==> config.mk <==
export PLATFORM = asap7
export DESIGN_NAME = rice_param_argmin
export DESIGN_NICKNAME = d
export VERILOG_FILES = /design/src/rtl/rice_param_argmin.sv
export SDC_FILE = /design/constraint.sdc
export NUM_CORES = 2
export LEC_CHECK = 0
export ABC_AREA = 1
export BUFFER_PORTS_ARGS = -buffer_cell BUFx2_ASAP7_75t_R
export CORE_ASPECT_RATIO = 0.8
export CORE_MARGIN = 1
export CORE_UTILIZATION = 60
export CORNER = TC
export CTS_CLUSTER_SIZE = 10
export DETAILED_ROUTE_END_ITERATION = 10
export PLACE_DENSITY = 0.88
export REMOVE_ABC_BUFFERS = 1
export SYNTH_ARGS = -nofsm -noshare
export SYNTH_HDL_FRONTEND = slang
export SYNTH_SLANG_ARGS = --single-unit
export TNS_END_PERCENT = 20
==> constraint.sdc <==
# times in ps, capacitances in fF
create_clock -name iClock -period 660 [get_ports iClock]
set_clock_uncertainty 10 [all_clocks]
set_input_delay 132 -clock iClock [delete_from_list [all_inputs] [get_ports iClock]]
set_output_delay 132 -clock iClock [all_outputs]
set_load 5 [all_outputs]
==> src/rtl/rice_param_argmin.sv <==
// rice_param_argmin: registered argmin tree over NUM_IN masked unsigned costs.
// Lower index wins ties; an all-masked request reports index 0, cost all-ones.
module rice_param_argmin #(
  parameter int NUM_IN = 15,
  parameter int WIDTH  = 32,
  localparam int IDX_W  = (NUM_IN > 1) ? $clog2(NUM_IN) : 1,
  localparam int LEVELS = IDX_W
) (
  input  logic                    iClock,
  input  logic                    iReset_n,
  input  logic                    iEnable,
  input  logic                    iValid,
  input  logic [NUM_IN*WIDTH-1:0] iIn,
  input  logic [NUM_IN-1:0]       iMask,
  output logic                    oValid,
  output logic [IDX_W-1:0]        oMinimum,
  output logic [WIDTH-1:0]        oSum,
  output logic                    oAllMasked
);

  function automatic int f_cnt(input int lvl);
    return (NUM_IN + (1 << lvl) - 1) >> lvl;
  endfunction

  logic             r_out_vld;
  logic [IDX_W-1:0] r_out_min;
  logic [WIDTH-1:0] r_out_sum;
  logic             r_out_all;

  for (genvar l = 1; l <= LEVELS; l++) begin : g_lv
    localparam int PN = f_cnt(l - 1);
    localparam int NN = f_cnt(l);

    logic             w_pv;
    logic [PN-1:0]    w_pl;
    logic [IDX_W-1:0] w_pi [PN];
    logic [WIDTH-1:0] w_pc [PN];
    logic [NN-1:0]    w_nl;
    logic [IDX_W-1:0] w_ni [NN];
    logic [WIDTH-1:0] w_nc [NN];

    if (l == 1) begin : g_src
      always_comb begin
        w_pv = iValid;
        w_pl = {PN{iValid}} & ~iMask;
        for (int k = 0; k < PN; k++) begin
          w_pi[k] = IDX_W'(k);
          w_pc[k] = iIn[k*WIDTH +: WIDTH];
        end
      end
    end else begin : g_src
      always_comb begin
        w_pv = g_lv[l-1].g_reg.r_vld;
        w_pl = g_lv[l-1].g_reg.r_live;
        w_pi = g_lv[l-1].g_reg.r_idx;
        w_pc = g_lv[l-1].g_reg.r_cost;
      end
    end

    for (genvar j = 0; j < NN; j++) begin : g_node
      if (2*j + 1 < PN) begin : g_pair
        // B only beats A when strictly cheaper, so ties keep the lower index
        logic w_take_b;
        assign w_take_b = w_pl[2*j+1] &
                          (~w_pl[2*j] | (w_pc[2*j+1] < w_pc[2*j]));
        assign w_nl[j] = w_pl[2*j] | w_pl[2*j+1];
        assign w_ni[j] = w_take_b ? w_pi[2*j+1] : w_pi[2*j];
        assign w_nc[j] = w_take_b ? w_pc[2*j+1] : w_pc[2*j];
      end else begin : g_pass
        assign w_nl[j] = w_pl[2*j];
        assign w_ni[j] = w_pi[2*j];
        assign w_nc[j] = w_pc[2*j];
      end
    end

    if (l < LEVELS) begin : g_reg
      logic             r_vld;
      logic [NN-1:0]    r_live;
      logic [IDX_W-1:0] r_idx  [NN];
      logic [WIDTH-1:0] r_cost [NN];

      always_ff @(posedge iClock or negedge iReset_n) begin
        if (!iReset_n) begin
          r_vld  <= 1'b0;
          r_live <= '0;
          for (int k = 0; k < NN; k++) begin
            r_idx[k]  <= '0;
            r_cost[k] <= '0;
          end
        end else if (iEnable) begin
          r_vld  <= w_pv;
          r_live <= w_nl;
          r_idx  <= w_ni;
          r_cost <= w_nc;
        end
      end
    end else begin : g_out
      // result fields only move with a valid request; otherwise they hold
      always_ff @(posedge iClock or negedge iReset_n) begin
        if (!iReset_n) begin
          r_out_vld <= 1'b0;
          r_out_min <= '0;
          r_out_sum <= '0;
          r_out_all <= 1'b0;
        end else if (iEnable) begin
          r_out_vld <= w_pv;
          if (w_pv) begin
            r_out_all <= ~w_nl[0];
            r_out_min <= w_nl[0] ? w_ni[0] : '0;
            r_out_sum <= w_nl[0] ? w_nc[0] : '1;
          end
        end
      end
    end
  end

  assign oValid     = r_out_vld;
  assign oMinimum   = r_out_min;
  assign oSum       = r_out_sum;
  assign oAllMasked = r_out_all;

endmodule
[Word-level counts from Yosys, hierarchy flattened]
Cells that the tools add are included.
W data, S select, Z words.
Word-level totals
  register bits: 556
  bits in latches: 0
  RAM bits: 0
  bits in read-only memories: 0
  bits of input ports: 499
  output and inout port bits: 38
  logic and storage cells: 142
  memories: 0
Operators by class
  $add $sub $neg: 0
  multiply operators: 0
  div/mod/pow operators: 0
  $lt $le $gt $ge: 14
  equality and inequality tests: 0
  shift-type cells: 0
  muxes and demuxes: 30
  bitwise operators: 59
  reductions and logical operators: 1
Operators by type and width (count)
  $mux W32: 15
  $lt A32 B32 Y1: 14
  $mux W4: 8
  $or A1 B1 Y1: 28
  $and A15 B15 Y15: 1
  $not A1 Y1: 15
  $not A15 Y15: 1
  $and A1 B1 Y1: 14
  $mux W1: 7
  $reduce_and A2 Y1: 1

[Depth between registers and ports, before layout]
  word-level depth: 6
  gate-level depth with buffers: 16
  mapped depth without buffers: 15

[Worst setup path after synthesis]
No wires, ideal clock.
  path type: input-to-reg
  start: input port iIn[53]
  end: register g_lv[1].g_reg.r_cost[236] (netlist name)
  library setup time: 23.3 ps
  arrival: 373.8 ps
  data required time: 626.7 ps
  setup slack: 252.9 ps
  stages: 13
  buffers on the path: 2
  path through: INVx1 -> NAND2x1 -> INVx1 -> NOR2x1 -> NAND3x1 -> NOR3x1 -> NAND2x1 -> OAI21x1 -> AOI21x1 -> BUFx2 -> BUFx2 -> OAI21x1 -> OAI21x1
Between the ends
  word-level cells in the longest chain between the ends: 4
RTL lines
  from (decl): line 13  | input logic [NUM_IN*WIDTH-1:0] iIn,
  $lt A32 B32 Y1: line 65  | (~w_pl[2*j] | (w_pc[2*j+1] < w_pc[2*j]));
  $or A1 B1 Y1: line 65
  $and A1 B1 Y1: line 64  | assign w_take_b = w_pl[2*j+1] &
  $mux W32: line 68  | assign w_nc[j] = w_take_b ? w_pc[2*j+1] : w_pc[2*j];
  to (signal assigned): line 94  | r_cost <= w_nc;
  to (decl): line 80  | logic [WIDTH-1:0] r_cost [NN];
No other way between the ends.
A chain may end at the register's enable or synchronous reset.

[Worst setup path after layout]
  start: register g_lv[2].g_reg.r_cost[54] (netlist name)
  end: register g_lv[3].g_reg.r_cost[7] (netlist name)
Between the ends
  word-level cells in the longest chain between the ends: 4
RTL lines (line)
  from (decl): 80
  from (signal assigned): 94
  $lt A32 B32 Y1: 65
  $or A1 B1 Y1: 65
  $and A1 B1 Y1: 64
  $mux W32: 68
  to (signal assigned): 94
  to (decl): 80
No other way between the ends.

==> run_results.csv <==
group,metric,value,unit
run_status,status,"complete, but fails checks",
run_status,violations,"slew limit",
clock_tree,cts_max_path_buffers,3,
floorplan,initial_core_util,60.42,%
critical_path,path_max_fanout,59,
floorplan,ioPinCount,537,
layout,nets,6682,
layout,regArea,199.8,sq um
hold_path,hp-class,"in -> async",
layout,design_area,724.1,sq um
clock_tree,clk_latency,110,ps
run,max_cap_violations,0,
critical_path,critPathRequiredTime,728,ps
drt,avgViaCountPerCell,7.265,
layout,drive_gt1_share,26.13,%
synth,synth_area,644.1,sq um
layout,layout_commonest_cell,"OAI21x1",
drt,avgRoutedWirePerCell,2.326,um
drt,drt_iter0_drc,858,
timing,tns,0,ps
place,dp_hpwl,11960,um
timing,worst_slew_pin_slew,531.3,ps
place,gp_congestion,0.6058,
timing,post-route-period-util,70.90,%
drt,dr.pass1.iters,5,
timing,setup_violations,0,
synth,syn_avg_cell_area,0.1235,sq um
clock_tree,cts_tree,"done",
pwr,cellPowerDensity,5063,nW/um^2
grt,overflow,0,
layout,multi_input_area,395.6,sq um
critical_path,start_kind,"register",
timing,slew_headroom,-66.03,%
timing,fmax,2.137,GHz
grt,grt_usage,14.87,%
layout,fillers,5322,
layout,antennaDiodeCount,0,
clock_tree,cts_resized,0,
layout,final_cell_mix,"OAI21x1, NAND2x1, INVx1",
floorplan,die_area,1209,sq um
synth,yosysSeqAreaShare,31.02,%
floorplan,core-area,1066,sq um
floorplan,die_y,31.31,um
clock_tree,clkTransAtPathRegs,12,ps
timing,rsz0062_at_grt,"no",
clock_tree,cts_sinks,527,
timing,hold_slack,23.81,ps
place,placed_area,703.3,sq um
grt,grt_start_max_net_pins,156,
timing,hold_viol,0,
drt,postRouteAntennaNets,0,
synth,ys_types,32,
timing,min_period,467.9,ps
critical_path,critPathCaptureType,"register",
place,port_buffers,536,
floorplan,die_w,38.63,um
clock_tree,cts_buffers,58,
timing,drv_slew,136,
layout,area_growth,12.42,%
drt,routed_wl,15020,um
critical_path,critPathKind,"reg -> reg",
drt,vias,46905,
pwr,p_leak,0.4794,uW
clock_tree,cts_hold_repair.buffers,0,
clock_tree,cts_root_buf,"BUFx8",
floorplan,core.rowCount,108,
clock_tree,htreeDepth,2,
grt,grt_pass1_vias,43363,
clock_tree,postCtsSetupRepairBufs,0,
pwr,peakVddDrop,0.002333,V
drt,drc_errors,0,
layout,fin_util,67.92,%
synth,synth.ff_latch_count,527,
grt,grt_pass1_wl,23100,um
synth,synthCells,5215,
synth,yosysWarnings,1,
critical_path,arrival,536,ps
-- area by class of cell --
| type | instances | share of cell area [%] |
|---|---|---|
| inverter | 735 | 4.458 |
| multi-input combinational | 3743 | 54.63 |
| clock buffer | 62 | 2.630 |
| tie | 527 | 3.183 |
| timing repair buffer | 591 | 6.419 |
| tap | 271 | 1.091 |
| sequential | 527 | 27.59 |
-- Yosys cell counts --
cell type    instances  area [sq um]
AOI22x1             22         3.208
AND2x2             422         36.92
AOI21x1            217         25.31
BUFx3               39         3.412
OAI21x1           1098         128.1
OR2x2              160         14.00
NOR2x2               3        0.4374
NAND2x1            774         67.71
BUFx5                1        0.1166
OAI22x1              8         1.166
OA21x2              52         5.307
OA22x2               2        0.2916
MAJx2               26         3.412
AO22x1              13         1.706
OR4x1                1        0.1021
NAND3x1             41         6.576
DFFASRHQNx1        527         199.8
AO21x1              53         4.636
NOR2x1             524         45.84
BUFx6f               3        0.4374
BUFx4               15         1.531
INVx1              731         31.97
INVx2                4        0.2333
BUFx2              151         11.01
NAND3x2              1        0.2916
NOR3x1              13         2.085
OR3x1                8        0.6998
AND3x1              15         1.312
XOR2x2             257         41.22
TIEHIx1              1       0.04374
XNOR2x2             31         4.972
NAND2x2              2        0.2916
-- logic make-up (layout without fill, tap and decap cells) --
family | count (synthesis) | in the layout | share of synthesized area, %
fa+ha+maj | 26 | 26 | 0.5297
compound gates | 1465 | 1465 | 26.35
flops | 527 | 527 | 31.02
xor+xnor | 288 | 288 | 7.171
buf+inv | 944 | 1388 | 7.563
simple gates | 1964 | 1964 | 27.37
other cells | 1 | 527 | 0.006791
-- path summary, 6_finish.rpt --
path | start | endpoint | slack, ps | cells past startpoint
setup / recovery | g_lv[2].g_reg.r_cost[54] | g_lv[3].g_reg.r_cost[7] | 192 | 11
hold / removal | iReset_n | g_lv[1].g_reg.r_cost[3] | 24 | 1
setup reg to reg | g_lv[2].g_reg.r_cost[54] | g_lv[3].g_reg.r_cost[7] | 192 | 11
hold reg to reg | g_lv[2].g_reg.r_idx[0] | g_lv[2].g_reg.r_idx[0] | 47 | 1
max in group asynchronous | iReset_n | g_lv[1].g_reg.r_cost[152] | 430 | 2
min in group iClock | iIn[451] | g_lv[1].g_reg.r_cost[3] | 35 | 2
-- report_power, final --
part	switching (uW)	internal [uW]
Clock	385	609
Sequential	166	980
Combinational	900	625
Total	1450	2210
-- sequential cells by signal (all words and copies together) (netlist names) --
register / count
g_lv.g_reg.r_cost: 448
g_lv.g_reg.r_idx: 24
g_lv.g_reg.r_live: 14
g_lv.g_reg.r_vld: 3
oAllMasked: 1
oMinimum: 4
oSum: 32
oValid: 1
-- worst max-delay path, cell delays in order (launching register included) --
cell	delay, ps
DFFASRHQNx1	81
XOR2x2	45
NOR2x1	17
NAND3x1	25
NOR2x1	20
NAND2x1	22
AOI21x1	20
OAI21x1	16
NAND2x1	36
BUFx6f	50
AND2x2	46
OAI21x1	14
-- per-stage QoR --
step	power, uW	worst slack [ps]	std cells
5_1_grt	3781	189.7	6456
6_report	3666	192.1	6456
4_1_cts	3656	209.7	6452
3_5_place_dp	2667	123.6	6390
2_1_floorplan	2407	-2458	5532
3_3_place_gp	2642	129.1	6390
-- routing by layer --
metal  vias to the layer above  wire, um  global-route usage (%)
M2                       25318      5040                   35.37
M6                           2        14                       0
M7                           -         0                       0
M3                        3359      7146                   29.35
M1                       17724         -                       -
M4                         488      2165                   4.556
M5                          14       649                   3.808
Power figures use the tool's default switching activity.
